## config.mk

```make
export PLATFORM = ihp-sg13g2
export DESIGN_NAME = si5340_reg_write_sequencer_flat
export DESIGN_NICKNAME = d
export VERILOG_FILES = /design/src/rtl/si5340_reg_write_sequencer_if.sv /design/src/rtl/si5340_reg_write_sequencer.sv /design/src/flat_wrapper.sv
export SDC_FILE = /design/constraint.sdc
export NUM_CORES = 1
export LEC_CHECK = 0
export BUFFER_PORTS_ARGS = -buffer_cell sg13g2_buf_2
export CAP_MARGIN = 20
export CORE_MARGIN = 35
export CORE_UTILIZATION = 56
export DETAILED_ROUTE_END_ITERATION = 12
export GPL_TIMING_DRIVEN = 0
export PLACE_DENSITY = 0.82
export SYNTH_ARGS = -nofsm -noshare
export SYNTH_HDL_FRONTEND = slang
export SYNTH_SLANG_ARGS = --single-unit
export TNS_END_PERCENT = 50
```

## constraint.sdc

```tcl
create_clock -name clk_i -period 1.6 [get_ports clk_i]
set_input_delay 0 -clock clk_i [delete_from_list [all_inputs] [get_ports clk_i]]
set_output_delay 0 -clock clk_i [all_outputs]
set_load 0.02 [all_outputs]
```

## src/rtl/si5340_reg_write_sequencer_if.sv

```systemverilog
// Word-in / byte-command-out bus between the config serializer, the Si5340
// write sequencer and the i2c_master_byte controller.
interface si5340_reg_write_sequencer_if;
  logic [23:0] word_i;
  logic        word_valid_i;
  logic        word_ready_o;
  logic        start_o;
  logic        stop_o;
  logic        write_o;
  logic        read_o;
  logic        ack_in_o;
  logic [7:0]  din_o;
  logic        cmd_ack_i;
  logic        ack_out_i;
  logic        word_done_o;
  logic        busy_o;
  logic        error_o;
  logic [3:0]  retry_cnt_o;

  modport master (
    input  word_i, word_valid_i, cmd_ack_i, ack_out_i,
    output word_ready_o, start_o, stop_o, write_o, read_o, ack_in_o, din_o,
           word_done_o, busy_o, error_o, retry_cnt_o
  );

  modport slave (
    output word_i, word_valid_i, cmd_ack_i, ack_out_i,
    input  word_ready_o, start_o, stop_o, write_o, read_o, ack_in_o, din_o,
           word_done_o, busy_o, error_o, retry_cnt_o
  );
endinterface

```

## src/rtl/si5340_reg_write_sequencer.sv

```systemverilog
// Turns {reg_addr, data} words into Si5340 page-select and register-write
// I2C byte commands, with page caching, NACK retry and a sticky error.
module si5340_reg_write_sequencer #(
  parameter logic [6:0] DEV_ADDR  = 7'h74,
  parameter logic [7:0] PAGE_REG  = 8'h01,
  parameter int unsigned RETRY_MAX = 3
) (
  input logic clk_i,
  input logic arst_i,
  si5340_reg_write_sequencer_if.master bus
);
  localparam logic [3:0] S_IDLE   = 4'd0;
  localparam logic [3:0] S_PG_DEV = 4'd1;
  localparam logic [3:0] S_PG_REG = 4'd2;
  localparam logic [3:0] S_PG_DAT = 4'd3;
  localparam logic [3:0] S_WR_DEV = 4'd4;
  localparam logic [3:0] S_WR_REG = 4'd5;
  localparam logic [3:0] S_WR_DAT = 4'd6;
  localparam logic [3:0] S_ABORT  = 4'd7;
  localparam logic [3:0] S_RETRY  = 4'd8;
  localparam logic [3:0] S_ERROR  = 4'd9;

  localparam logic [7:0] DEV_BYTE = {DEV_ADDR, 1'b0};

  logic [3:0]  state_reg;
  logic [23:0] word_reg;
  logic [7:0]  page_reg;
  logic        page_valid_reg;
  logic        pending_reg;
  logic        start_reg, stop_reg, write_reg;
  logic [7:0]  din_reg;
  logic        done_reg;
  logic        error_reg;
  logic [3:0]  retry_reg;

  logic        cmd_start, cmd_stop, cmd_write;
  logic [7:0]  cmd_din;
  logic [3:0]  ack_state;
  logic [3:0]  retry_inc;
  logic        page_hit;
  logic        nack;

  assign nack      = bus.ack_out_i;
  assign page_hit  = page_valid_reg && (page_reg == bus.word_i[23:16]);
  assign retry_inc = (retry_reg == 4'hF) ? 4'hF : retry_reg + 4'd1;

  // Command presented by each issuing state, and where its completion leads.
  always_comb begin
    cmd_start = 1'b0;
    cmd_stop  = 1'b0;
    cmd_write = 1'b0;
    cmd_din   = 8'h00;
    ack_state = state_reg;
    case (state_reg)
      S_PG_DEV: begin
        cmd_start = 1'b1; cmd_write = 1'b1; cmd_din = DEV_BYTE;
        ack_state = nack ? S_ABORT : S_PG_REG;
      end
      S_PG_REG: begin
        cmd_write = 1'b1; cmd_din = PAGE_REG;
        ack_state = nack ? S_ABORT : S_PG_DAT;
      end
      S_PG_DAT: begin
        cmd_write = 1'b1; cmd_stop = 1'b1; cmd_din = word_reg[23:16];
        ack_state = nack ? S_RETRY : S_WR_DEV;
      end
      S_WR_DEV: begin
        cmd_start = 1'b1; cmd_write = 1'b1; cmd_din = DEV_BYTE;
        ack_state = nack ? S_ABORT : S_WR_REG;
      end
      S_WR_REG: begin
        cmd_write = 1'b1; cmd_din = word_reg[15:8];
        ack_state = nack ? S_ABORT : S_WR_DAT;
      end
      S_WR_DAT: begin
        cmd_write = 1'b1; cmd_stop = 1'b1; cmd_din = word_reg[7:0];
        ack_state = nack ? S_RETRY : S_IDLE;
      end
      S_ABORT: begin
        cmd_stop  = 1'b1;
        ack_state = S_RETRY;
      end
      default: ack_state = state_reg;
    endcase
  end

  always_ff @(posedge clk_i or posedge arst_i) begin
    if (arst_i) begin
      state_reg      <= S_IDLE;
      word_reg       <= 24'h0;
      page_reg       <= 8'h00;
      page_valid_reg <= 1'b0;
      pending_reg    <= 1'b0;
      start_reg      <= 1'b0;
      stop_reg       <= 1'b0;
      write_reg      <= 1'b0;
      din_reg        <= 8'h00;
      done_reg       <= 1'b0;
      error_reg      <= 1'b0;
      retry_reg      <= 4'h0;
    end else begin
      done_reg <= 1'b0;
      case (state_reg)
        S_IDLE: begin
          if (bus.word_valid_i) begin
            word_reg  <= bus.word_i;
            retry_reg <= 4'h0;
            state_reg <= page_hit ? S_WR_DEV : S_PG_DEV;
          end
        end
        S_RETRY: begin
          page_valid_reg <= 1'b0;
          retry_reg      <= retry_inc;
          if (32'(retry_inc) > RETRY_MAX) begin
            state_reg <= S_ERROR;
            error_reg <= 1'b1;
          end else begin
            state_reg <= S_PG_DEV;
          end
        end
        S_ERROR: state_reg <= S_ERROR;
        S_PG_DEV, S_PG_REG, S_PG_DAT, S_WR_DEV, S_WR_REG, S_WR_DAT, S_ABORT: begin
          // Issue on the first cycle in the state; the clear on ack leaves
          // at least one quiet cycle before the next state's command.
          if (!pending_reg) begin
            start_reg   <= cmd_start;
            stop_reg    <= cmd_stop;
            write_reg   <= cmd_write;
            din_reg     <= cmd_din;
            pending_reg <= 1'b1;
          end else if (bus.cmd_ack_i) begin
            start_reg   <= 1'b0;
            stop_reg    <= 1'b0;
            write_reg   <= 1'b0;
            din_reg     <= 8'h00;
            pending_reg <= 1'b0;
            state_reg   <= ack_state;
            if (state_reg == S_PG_DAT && !nack) begin
              page_reg       <= word_reg[23:16];
              page_valid_reg <= 1'b1;
            end
            if (state_reg == S_WR_DAT && !nack) begin
              done_reg <= 1'b1;
            end
          end
        end
        default: state_reg <= S_IDLE;
      endcase
    end
  end

  assign bus.word_ready_o = (state_reg == S_IDLE);
  assign bus.busy_o       = (state_reg != S_IDLE) && (state_reg != S_ERROR);
  assign bus.start_o      = start_reg;
  assign bus.stop_o       = stop_reg;
  assign bus.write_o      = write_reg;
  assign bus.read_o       = 1'b0;
  assign bus.ack_in_o     = 1'b0;
  assign bus.din_o        = din_reg;
  assign bus.word_done_o  = done_reg;
  assign bus.error_o      = error_reg;
  assign bus.retry_cnt_o  = retry_reg;
endmodule
```

## src/flat_wrapper.sv

```systemverilog
// flat-port wrapper written by rule: the top's interface ports become plain ports
module si5340_reg_write_sequencer_flat 
#(
  parameter logic [6:0] DEV_ADDR  = 7'h74,
  parameter logic [7:0] PAGE_REG  = 8'h01,
  parameter int unsigned RETRY_MAX = 3
)
  (clk_i, arst_i, bus_word_i, bus_word_valid_i, bus_cmd_ack_i, bus_ack_out_i, bus_word_ready_o, bus_start_o, bus_stop_o, bus_write_o, bus_read_o, bus_ack_in_o, bus_din_o, bus_word_done_o, bus_busy_o, bus_error_o, bus_retry_cnt_o);
  si5340_reg_write_sequencer_if bus_i ();
  input logic clk_i;
  input logic arst_i;
  input wire logic [$bits(bus_i.word_i)-1:0] bus_word_i;
  input wire logic [$bits(bus_i.word_valid_i)-1:0] bus_word_valid_i;
  input wire logic [$bits(bus_i.cmd_ack_i)-1:0] bus_cmd_ack_i;
  input wire logic [$bits(bus_i.ack_out_i)-1:0] bus_ack_out_i;
  output wire logic [$bits(bus_i.word_ready_o)-1:0] bus_word_ready_o;
  output wire logic [$bits(bus_i.start_o)-1:0] bus_start_o;
  output wire logic [$bits(bus_i.stop_o)-1:0] bus_stop_o;
  output wire logic [$bits(bus_i.write_o)-1:0] bus_write_o;
  output wire logic [$bits(bus_i.read_o)-1:0] bus_read_o;
  output wire logic [$bits(bus_i.ack_in_o)-1:0] bus_ack_in_o;
  output wire logic [$bits(bus_i.din_o)-1:0] bus_din_o;
  output wire logic [$bits(bus_i.word_done_o)-1:0] bus_word_done_o;
  output wire logic [$bits(bus_i.busy_o)-1:0] bus_busy_o;
  output wire logic [$bits(bus_i.error_o)-1:0] bus_error_o;
  output wire logic [$bits(bus_i.retry_cnt_o)-1:0] bus_retry_cnt_o;
  assign bus_i.word_i = bus_word_i;
  assign bus_i.word_valid_i = bus_word_valid_i;
  assign bus_i.cmd_ack_i = bus_cmd_ack_i;
  assign bus_i.ack_out_i = bus_ack_out_i;
  assign bus_word_ready_o = bus_i.word_ready_o;
  assign bus_start_o = bus_i.start_o;
  assign bus_stop_o = bus_i.stop_o;
  assign bus_write_o = bus_i.write_o;
  assign bus_read_o = bus_i.read_o;
  assign bus_ack_in_o = bus_i.ack_in_o;
  assign bus_din_o = bus_i.din_o;
  assign bus_word_done_o = bus_i.word_done_o;
  assign bus_busy_o = bus_i.busy_o;
  assign bus_error_o = bus_i.error_o;
  assign bus_retry_cnt_o = bus_i.retry_cnt_o;
  si5340_reg_write_sequencer #(.DEV_ADDR(DEV_ADDR), .PAGE_REG(PAGE_REG), .RETRY_MAX(RETRY_MAX)) u_core (.clk_i(clk_i), .arst_i(arst_i), .bus(bus_i));
endmodule
```

# After elaboration in Yosys (flattened, before gate mapping)
# Index checks and enable logic that the tools add are counted.
# W data, S select, Z words.
# classes
addsub	1
n_mul	0
div_mod_pow	0
order_cmp	1
eq_ne	18
n_shift	0
muxes	36
n_bitwise	0
n_reduce_logical	20
# ops
cell	n
$pmux W8 S5	1
$mux W4	8
$pmux W4 S7	1
$mux W1	17
$eq A4 B3 Y1 const B	4
$mux W8	2
$pmux W4 S4	1
$eq A4 B4 Y1 const B	3
$reduce_and A4 Y1	3
$mux W3	3
$eq A4 B2 Y1 const B	2
$eq A8 B8 Y1	1
$ne A8 B1 Y1 const B	1
$pmux W4 S2	1
$reduce_and A2 Y1	4
$reduce_or A7 Y1	1
$ne A2 B2 Y1 const B	3
$reduce_or A6 Y1	1
$add A4 B1 Y4 const B	1
$eq A4 B1 Y1 const B	1
$gt A4 B2 Y1 const B	1
$logic_and A1 B1 Y1	4
$logic_not A4 Y1	1
$ne A2 B1 Y1 const B	2
other kinds (8)	9
# word_totals
ff_bits	55
latchBits	0
ramBits	0
rom_bits	0
inputBits	29
output_inout_bits	21
wordCells	88
mem_count	0

# Depth between registers and ports, before layout
# Gate-level depths: netlist of run 1.
# depth
ltp_word	6
depth_mapped	7
depth_no_buf	5

# Least setup slack after synthesis of run 1
# No wires, ideal clock.
# synth_path
kind	register to register
start	register u_core.state_reg[1]
end	register u_core.word_reg[16]
setup_ps	118
arrival_time_ps	1014
required_time_ps	1482
setup_slack_ps	468
stages_incl_launch_ff	6
n_path_buf	2
synth_period_minus_slack_ps	1132
path_cell_list	dfrbpq_1 -> buf_8 -> nor4_2 -> nand2_2 -> buf_8 -> mux2_1
# synth_between
elab_chain_cells	2
# synth_lines
item	line	rtl
start: declaration	si5340_reg_write_sequencer.sv:25	logic [3:0] state_reg;
start signal: assignment	si5340_reg_write_sequencer.sv:108	state_reg <= page_hit ? S_WR_DEV : S_PG_DEV;
start signal: assignment	si5340_reg_write_sequencer.sv:137	state_reg <= ack_state;
$logic_not A4 Y1	--	
via bus_word_ready_o	flat_wrapper.sv:16	output wire logic [$bits(bus_i.word_ready_o)-1:0] bus_word_ready_o;
$reduce_and A2 Y1 (no source line)	--	
end signal: assignment	si5340_reg_write_sequencer.sv:106	word_reg <= bus.word_i;
end: declaration	si5340_reg_write_sequencer.sv:26	logic [23:0] word_reg;
# The timed path passes the listed nets, and every way through them passes these cells.
# A chain may end at the register's enable or synchronous reset.

# Worst setup path in the final report of run 1
# layout_path
start	register u_core.state_reg[1]
end	register u_core.word_reg[16]
# layout_between
elab_chain_cells	2
# layout_lines
item	line	rtl
$logic_not A4 Y1	si5340_reg_write_sequencer.sv:103	case (state_reg)
$reduce_and A2 Y1 (no source line)	--	
# No other way between the ends.

==> results of run 1 <==
[how the worst min path moves through the flow]
| stage | startpoint | end | slack [ns] | cells past startpoint |
|---|---|---|---|---|
| 2_1_floorplan | bus_ack_out_i | u_core.bus.word_done_o$_DFF_PP0_ | 0.06 | 1 |
| 3_3_place_gp | bus_word_valid_i | u_core.state_reg[0]$_DFFE_PP0P_ | 0.17 | 2 |
| 3_5_place_dp | bus_word_valid_i | u_core.state_reg[0]$_DFFE_PP0P_ | 0.17 | 2 |
| 4_1_cts | bus_cmd_ack_i | u_core.bus.word_done_o$_DFF_PP0_ | 0.02 | 3 |
| 5_1_grt | bus_cmd_ack_i | u_core.bus.word_done_o$_DFF_PP0_ | 0.03 | 3 |
| 6_report | bus_cmd_ack_i | u_core.bus.word_done_o$_DFF_PP0_ | 0.04 | 3 |
[cells by family after synthesis]
| kind of cell | count (synthesis) | share of synthesized area (%) |
|---|---|---|
| AO/OA/AOI/OAI | 58 | 11.70 |
| XOR/XNOR | 9 | 2.712 |
| buffers and inverters | 24 | 4.671 |
| flip-flops | 55 | 55.94 |
| multiplexers | 32 | 12.05 |
| other | 1 | 0.1507 |
| AND/OR/NAND/NOR | 68 | 12.77 |
[placed cells by master (no fill, tap or decap), types with 7 or more instances in the layout]
master          n
a21oi_1        19
a22oi_1        13
buf_1          31
buf_2          48
buf_4          11
dfrbpq_1       55
dlygate4sd3_1  26
inv_1          13
mux2_1         32
nand2_1        19
nor2_1          7
nor2b_1         7
nor3_1          8
o21ai_1        22
xnor2_1         9
[repair_timing]
item	CTS	global route
setup buffers	0	5
hold endpoints to repair	26	0
resized for setup	0	2
hold buffers	26	0
endpoints found under the setup margin	0	19
[stage by stage]
stage	power (mW)	cell area (µm²)
2_1_floorplan	4.034	4824
3_3_place_gp	4.472	5251
3_5_place_dp	4.596	5403
4_1_cts	5.108	5964
5_1_grt	5.364	6017
6_report	5.109	6017
[worst register-to-register path: cells and delay by family, from the launching register on]
family        cells  stage delay (ns)
simple gates      2             0.33
buf+inv           5             0.62
mux               1             0.19
flops             1             0.19
[area by class of cell]
cell class / instances / area [µm²]
Sequential cell: 55 / 2694
Fill cell: 340 / 2038
Multi-Input combinational cell: 167 / 1898
Timing Repair Buffer: 99 / 1049
Buffer: 12 / 159.7
Clock buffer: 9 / 130.6
Inverter: 12 / 65.32
Tie cell: 2 / 14.52
Clock inverter: 1 / 5.443
[power by group through the flow]
stage                     sequential (mW)  combinational, mW  clock, mW
after floorplan                      2.95               1.08          0
after global placement               2.94               1.53          0
after detailed placement             2.96               1.64          0
after CTS                            2.93               1.69      0.489
after global routing                 2.97               1.86      0.532
final                                2.93               1.69      0.484
[metal layers]
| layer | part of all wire, % | global-route usage [%] |
|---|---|---|
| Metal3 | 41 | 7.791 |
| Metal5 | 0 | 0 |
| Metal2 | 57 | 13.80 |
| Metal4 | 2.3 | 0 |
==> qor.yml, run 1 <==
fin_tns_setup_ns: 0
regToRegStartpoint: "u_core.state_reg[1]$_DFFE_PP0P_"
vdd_drop_max_mv: 8.130
reg2reg_depth: 8
dp_slack_ns: 0.05697
synth_warnings: 1
syn_area_per_cell_um2: 19.50
period_share_pct: 89.65
port-buffer-count: 47
ios: 50
final_nets: 387
start_kind: "register"
p_sw_mw: 1.416
period_needed_ns: 1.434
syn_area_um2: 4817
core_area_um2: 8054
clock_path_buffers: 2
crit_family: "buffers and inverters"
die_height_um: 162.8
drv_fanout: 0
dr_wl_metal3_mm: 4.188
crit_path_max_fanout: 8
antenna_found_initial: 0
grt_usage_pct: 5.234
row_count: 23
globalplace.congestion: 0.4955
drt_iter0_drc: 154
dr.pass1.iters: 4
synth_top_cells_by_count: "dfrbpq_1, mux2_1, o21ai_1"
antennaDiodeCount: 0
power.share.clock_pct: 9.5
drive_above_1_share_pct: 20.17
synth_ff_type: "dfrbpq_1"
grt_pass1_vias: 2267
slowest_stage: "nor4_2"
grt_max_degree: 9
r2r_slack_ns: 0.17
cts_inserted_buffers: 9
largest_reg_flops: 24
final_util_pct: 74.70
drv_slew: 0
pwr-share-comb_pct: 33.1
ys_seq_area_share_pct: 55.94
holdCritPathClass: "in2reg"
relSlewSlack_pct: 89.34
synth_area_leaders: "dfrbpq_1, mux2_1, o21ai_1, a21oi_1, a22oi_1"
worst-path-buf-inv: 5
synth_area_leader_cell: "dfrbpq_1"
synth_top_area_share_pct: 55.94
max_freq_mhz: 697.2
via_per_inst: 6.017
htree_num_levels: 3
cts_tree: "built"
grt_pass1_wl_mm: 15.40
status: "complete, no violations"
ys_types: 29
die_x_um: 162.8
startpoint: "u_core.state_reg[1]$_DFFE_PP0P_"
worst-path-stages: 8
dieArea_um2: 26490
p_sw_share_pct: 27.71
cap_viol_max_count: 0
p_seq_share_pct: 57.4
crit_chain: "buf_8 > buf_1 > nor4_2 > nand2_2 > buf_4 > buf_8 > buf_1 > mux2_1"
clock-skew-final_ns: 0.002194
tap_cells: 0
worst_pin_slew_ns: 0.2673
ant_nets: 0
start_util_pct: 59.81
grt_overflow_total: 0
synthCells: 247
dp_hpwl_mm: 8.014
cts.clk_slew.worst_paths_ns: 0.05
wl_metal4_um: 233
vias: 2148
cp.arrival_ns: 1.55
power_leakage_nw: 173.5
crit_required_ns: 1.72
slowest_delay_ns: 0.25
wire_per_inst_um: 28.49
clock-sinks: 55
ys_seq_elements: 55
rr_endpoint: "u_core.word_reg[16]$_DFFE_PP0P_"
internal_power_mw: 3.693
dpl.cell_count: 316
end_kind: "register"
totalWireLength_mm: 10.17
drcViolationCount: 0
area_delta_synth_final_pct: 24.90
hold_slack_ns: 0.03801
worst_slack_ns: 0.1656
powerDensity_nw_per_um2: 849.1
clk_latency_ns: 0.23
crit_type: "reg2reg"
drt-metal2-wl_mm: 5.749
grt_setup_unrepaired: "false"
synth_most_common_cell: "dfrbpq_1"
hold_viol: 0
endpoint: "u_core.word_reg[16]$_DFFE_PP0P_"
layout.cells.non_filler: 357
setup_violations: 0
cts-root-buf: "buf_4"
Note: power is estimated with default switching activity, not from simulation.
==> run 2, diff against run 1 <==
--- a/config.mk
+++ b/config.mk
@@ -7,6 +7,7 @@
 export LEC_CHECK = 0
 export BUFFER_PORTS_ARGS = -buffer_cell sg13g2_buf_2
 export CAP_MARGIN = 20
+export CORE_ASPECT_RATIO = 0.6
 export CORE_MARGIN = 35
 export CORE_UTILIZATION = 56
 export DETAILED_ROUTE_END_ITERATION = 12
==> run 2 against run 1 <==
  * Sequential share of layout area grew 0.29 points
  * Global-route usage shrank 0.12 points
  * Sequential power about the same
  * Cell count is 1.1% lower
  * Critical path type unchanged
  * Clock power increased by 0.8%
==> qor.yml, run 2 (synthesis results as in run 1) <==
status: "complete, no violations"
period_needed_ns: 1.528  # +0.09413 ns
holdPathEnd: "u_core.bus.word_done_o$_DFF_PP0_"
start_kind: "register"
grt_max_degree: 9  # unchanged
via_per_inst: 6.116  # +1.7%
grt_overflow_total: 0  # unchanged
fin_tns_setup_ns: 0  # unchanged
regToRegStartpoint: "u_core.state_reg[1]$_DFFE_PP0P_"
grt_usage_pct: 5.111  # -0.12 points
antennaDiodeCount: 0  # unchanged
largest_reg_flops: 24  # unchanged
wire_per_inst_um: 29.06  # +2.0%
multiInputGateArea_um2: 1898  # unchanged
powerDensity_nw_per_um2: 856.7  # +0.89%
final_nets: 383  # -1.0%
clock-skew-final_ns: 0.01205  # +0.009854 ns
crit_required_ns: 1.72  # about the same
die_height_um: 141.8  # -13%
cap_viol_max_count: 0  # unchanged
grt_pass1_wl_mm: 15.44  # +0.29%
grt_pass1_vias: 2309  # +1.9%
clock-sinks: 55  # unchanged
holdCritPathClass: "in2reg"
period_share_pct: 95.53  # +5.9 points
power_leakage_nw: 174.8  # +0.72%
drive_above_1_share_pct: 19.83  # -0.34 points
clock_path_buffers: 2  # unchanged
antenna_found_initial: 0  # unchanged
hold_viol: 0  # unchanged
placed_area_um2: 5411  # +0.13%
dieArea_um2: 26910  # +1.6%
crit_path_max_fanout: 8  # unchanged
reg2reg_depth: 7  # -1
clk_latency_ns: 0.25  # +0.02 ns
cts_tree: "built"
vdd_drop_max_mv: 13.40  # +65%
dp_hpwl_mm: 8.157  # +1.8%
drcViolationCount: 0  # unchanged
cp.arrival_ns: 1.65  # +0.10 ns
cts.clk_slew.worst_paths_ns: 0.05  # about the same
hold_path_startpoint: "bus_cmd_ack_i"
drv_slew: 0  # unchanged
start_util_pct: 59.24  # -0.57 points
dp_slack_ns: 0.1013  # +0.04437 ns
final_util_pct: 73.52  # -1.2 points
relSlewSlack_pct: 88.99  # -0.35 points
mostFrequentLayoutCell: "dfrbpq_1"
power_mw: 5.122  # +0.26%
cts-root-buf: "buf_4"
setup_violations: 0  # unchanged
core_area_um2: 8132  # +0.97%
area_delta_synth_final_pct: 24.11
die_x_um: 189.7  # +17%
design_area_um2: 5978  # -0.63%
worst_pin_slew_ns: 0.2760  # +0.008783 ns
ant_nets: 0  # unchanged
drv_fanout: 0  # unchanged
seq_area_um2: 2694  # unchanged
post_cts.repair.setup_buffers: 0  # unchanged
fillerInstances: 367  # +7.9%
crit_type: "reg2reg"
htree_num_levels: 3  # unchanged
whs_path_depth: 3  # unchanged
max_freq_mhz: 654.2  # -6.2%
cts_inserted_buffers: 9  # unchanged
tap_cells: 0  # unchanged
ios: 50  # unchanged
dr.pass1.iters: 4  # unchanged
globalplace.congestion: 0.5087  # +2.7%
grt_setup_unrepaired: "false"
rr_endpoint: "u_core.word_reg[7]$_DFFE_PP0P_"
port-buffer-count: 47  # unchanged
worst_slack_ns: 0.07151  # -0.09413 ns
r2r_slack_ns: 0.07  # -0.09 ns
row_count: 18  # -22%
end_kind: "register"
mostFrequentLayoutCells: "dfrbpq_1, buf_2, mux2_1"
totalWireLength_mm: 10.26  # +0.85%
vias: 2159  # +0.51%
drt_iter0_drc: 96  # -38%
[run 2: cell types whose count changed in the layout (fill, tap and decap cells not counted)]
cell,previous run,this run
buf_4,11,10
buf_2,48,47
buf_1,31,29
[run 2: how the worst max path moves through the flow]
| stage | cells after the start | startpoint | slack, ns | end |
|---|---|---|---|---|
| floorplan | 1 | arst_i | 0.43 | u_core.bus.din_o[0]$_DFFE_PP0P_ |
| global placement | 2 | arst_i | 0.05 | u_core.bus.retry_cnt_o[1]$_DFFE_PP0P_ |
| detailed placement | 9 | u_core.state_reg[1]$_DFFE_PP0P_ | 0.10 | u_core.bus.din_o[4]$_DFFE_PP0P_ |
| CTS | 9 | u_core.state_reg[1]$_DFFE_PP0P_ | 0.08 | u_core.bus.din_o[4]$_DFFE_PP0P_ |
| global route | 7 | u_core.state_reg[1]$_DFFE_PP0P_ | 0.01 | u_core.word_reg[1]$_DFFE_PP0P_ |
| finish | 7 | u_core.state_reg[1]$_DFFE_PP0P_ | 0.07 | u_core.word_reg[7]$_DFFE_PP0P_ |
[run 2: layer usage]
layer | up-vias | track usage [%] | wire [µm]
Metal1 | 1116 | - | -
Metal2 | 985 | 11.57 | 5019
Metal3 | 58 | 9.124 | 4965
Metal4 | 0 | 0 | 273
Metal5 | - | 0 | 0
[run 2: metrics by stage]
step,cells,hold slack (ns)
detailed placement,317,0.1789
global route,353,0.01026
finish,353,0.04546
global placement,295,0.1705
CTS,353,0.01797
floorplan,248,0.05872
[run 2: repair_timing]
item | CTS | global route
endpoints found under the setup margin | 0 | 6
hold buffers | 26 | 0
gates resized for setup | 0 | 1
endpoints found under the hold margin | 26 | 0
[run 2: worst max-delay path, stage by stage, from the launching register on]
cell and delay (ns):
dfrbpq_1 0.19, buf_8 0.08, buf_1 0.15, nor4_2 0.25, nand2_2 0.23, buf_8 0.13
buf_1 0.21, mux2_1 0.18
[run 2: power by group]
group | switching, mW | internal (mW)
Combinational | 0.899 | 0.804
Sequential | 0.261 | 2.67
Clock | 0.278 | 0.209
[run 2: area by class of cell]
type | count | share of cell area (%)
Buffer | 12 | 2.671
Clock buffer | 9 | 2.185
Clock inverter | 1 | 0.09105
Inverter | 12 | 1.093
Multi-Input combinational cell | 167 | 31.75
Sequential cell | 55 | 45.07
Tie cell | 2 | 0.2428
Timing Repair Buffer | 95 | 16.90
==> run 3, diff against run 2 <==
--- a/config.mk
+++ b/config.mk
@@ -7,12 +7,14 @@
 export LEC_CHECK = 0
 export BUFFER_PORTS_ARGS = -buffer_cell sg13g2_buf_2
 export CAP_MARGIN = 20
+export CELL_PAD_IN_SITES_DETAIL_PLACEMENT = 1
+export CELL_PAD_IN_SITES_GLOBAL_PLACEMENT = 1
 export CORE_ASPECT_RATIO = 0.6
 export CORE_MARGIN = 35
-export CORE_UTILIZATION = 56
+export CORE_UTILIZATION = 45
 export DETAILED_ROUTE_END_ITERATION = 12
 export GPL_TIMING_DRIVEN = 0
-export PLACE_DENSITY = 0.82
+export PLACE_DENSITY_LB_ADDON = 0.1
 export SYNTH_ARGS = -nofsm -noshare
 export SYNTH_HDL_FRONTEND = slang
 export SYNTH_SLANG_ARGS = --single-unit
==> run 3 against run 2 <==
  * Combinational power about the same
  * Flip-flop and latch count unchanged
  * Sequential power about the same
  * Worst setup slack better by 0.060 ns
  * Sequential share of layout area down 0.27 points
  * Cell count up 1.1%
  * Largest power group unchanged
  * Highest routed layer is now Metal3
==> qor.yml, run 3 (synthesis results as in run 1) <==
status: "complete, no violations"
cts_tree: "built"
holdCritPathClass: "in2reg"
totalWireLength_mm: 10.91  # +6.4%
grt_usage_pct: 4.773  # -0.34 points
hold_slack_ns: 0.03395  # -0.01151 ns
clock-skew-final_ns: 0.004525  # -0.007523 ns
layout.cells.non_filler: 357  # +1.1%
cts_inserted_buffers: 9  # unchanged
drive_above_1_share_pct: 19.89  # +0.058 points
htree_num_levels: 3  # unchanged
wire_per_inst_um: 30.57  # +5.2%
max_freq_mhz: 681.1  # +4.1%
core_area_um2: 10090  # +24%
die_x_um: 203.6  # +7.3%
powerDensity_nw_per_um2: 857.3  # about the same
via_per_inst: 5.745  # -6.1%
grtUsagemetal2_pct: 10.50  # -1.1 points
clock_path_buffers: 2  # unchanged
worst_pin_slew_ns: 0.3319  # +0.05591 ns
globalRoutemetal4Util_pct: 0  # unchanged
startpoint: "u_core.state_reg[1]$_DFFE_PP0P_"
final_nets: 387  # +1.0%
antennaDiodeCount: 0  # unchanged
vdd_drop_max_mv: 7.232  # -46%
setup_violations: 0  # unchanged
row_count: 20  # +2
start_kind: "register"
hold_viol: 0  # unchanged
dieArea_um2: 30570  # +14%
period_needed_ns: 1.468  # -0.06032 ns
drv_slew: 0  # unchanged
dpl.cell_count: 316  # -0.32%
grt.busiest_layer: "Metal2"
start_util_pct: 47.75  # -11 points
area_delta_synth_final_pct: 24.86
drv_fanout: 0  # unchanged
mostFrequentLayoutCell: "dfrbpq_1"
period_share_pct: 91.76  # -3.8 points
antenna_found_initial: 0  # unchanged
clk_latency_ns: 0.24  # about the same
tap_cells: 0  # unchanged
hold_path_startpoint: "bus_cmd_ack_i"
grt_pass1_vias: 2363  # +2.3%
globalplace.congestion: 0.4900  # -3.7%
ios: 50  # unchanged
regToRegStartpoint: "u_core.state_reg[1]$_DFFE_PP0P_"
grt_max_degree: 9  # unchanged
grt_use_metal3_pct: 8.767  # -0.36 points
crit_type: "reg2reg"
cts-root-buf: "buf_4"
fin_tns_setup_ns: 0  # unchanged
cts.clk_slew.worst_paths_ns: 0.05  # about the same
largest_reg_flops: 24  # unchanged
relSlewSlack_pct: 86.76  # -2.2 points
drt_iter0_drc: 103  # +7.3%
ant_nets: 0  # unchanged
dr.pass1.iters: 4  # unchanged
power_leakage_nw: 266.4  # +52%
clock-sinks: 55  # unchanged
drcViolationCount: 0  # unchanged
grt_pass1_wl_mm: 16.30  # +5.5%
dp_hpwl_mm: 8.630  # +5.8%
die_height_um: 150.1  # +5.9%
grt_overflow_total: 0  # unchanged
end_kind: "register"
cp.arrival_ns: 1.59  # -0.06 ns
crit_path_max_fanout: 8  # unchanged
mostFrequentLayoutCells: "dfrbpq_1, buf_2, mux2_1, buf_1, dlygate4sd3_1"
vias: 2051  # -5.0%
cap_viol_max_count: 0  # unchanged
crit_required_ns: 1.73  # about the same
port-buffer-count: 47  # unchanged
## run 3: changes by cell type in the layout (fill, tap and decap cells not counted)
cell	change
buf_1	+3
buf_4	+1
## run 3: power by group
group	internal (mW)	total (mW)	switching, mW
clock network	0.209	0.501	0.292
logic	0.813	1.73	0.914
registers	2.67	2.93	0.259
total	3.69	5.16	1.46
## run 3: final cells by class
type | count | area (µm²)
tie cells | 2 | 14.52
clock inverters | 1 | 5.443
flip-flops and latches | 55 | 2694
fillers | 629 | 4073
repair buffers | 99 | 1047
clock buffers | 9 | 130.6
multi-input cells | 167 | 1898
plain buffers | 12 | 159.7
inverters | 12 | 65.32
## run 3: path summary, 6_finish.rpt
path | end | slack, ns | cells past startpoint
max | u_core.page_reg[7]$_DFFE_PP0P_ | 0.13 | 7
min | u_core.bus.word_done_o$_DFF_PP0_ | 0.03 | 3
max reg2reg | u_core.page_reg[7]$_DFFE_PP0P_ | 0.13 | 7
min reg2reg | u_core.bus.din_o[1]$_DFFE_PP0P_ | 0.29 | 2
max in group asynchronous | u_core.page_reg[7]$_DFFE_PP0P_ | 0.95 | 5
min in group asynchronous | u_core.state_reg[1]$_DFFE_PP0P_ | 0.34 | 4
## run 3: repair_timing
action	in CTS	in global routing
hold buffers	26	0
setup buffers	0	5
resized for setup	0	1
endpoints found under the hold margin	26	0
setup endpoints to repair	0	24
## run 3: through the flow
stage	power (mW)	cell area (µm²)	worst slack (ns)	utilization [%]
after floorplan	4.034	4824	0.4285	-
after global placement	4.541	5251	-0.02005	52.05
after detailed placement	4.646	5403	0.05609	53.56
after CTS	5.177	5964	0.03890	59.12
after global routing	5.429	6015	-0.002599	59.62
final	5.157	6015	0.1318	59.62
## run 3: worst max-delay path, stage by stage, from the launching register on
cell and delay (ns):
dfrbpq_1 0.20, buf_8 0.08, buf_1 0.17, nor2b_2 0.25, nand2_2 0.08, nor3_2 0.11
buf_1 0.24, mux2_1 0.22
## run 3: per-layer routing
| layer | vias up | routed length (µm) | share of wire, % |
|---|---|---|---|
| Metal4 | 0 | 0 | 0 |
| Metal2 | 930 | 5427 | 50 |
| Metal1 | 1121 | - | - |
| Metal3 | 0 | 5486 | 50 |
| Metal5 | - | 0 | 0 |
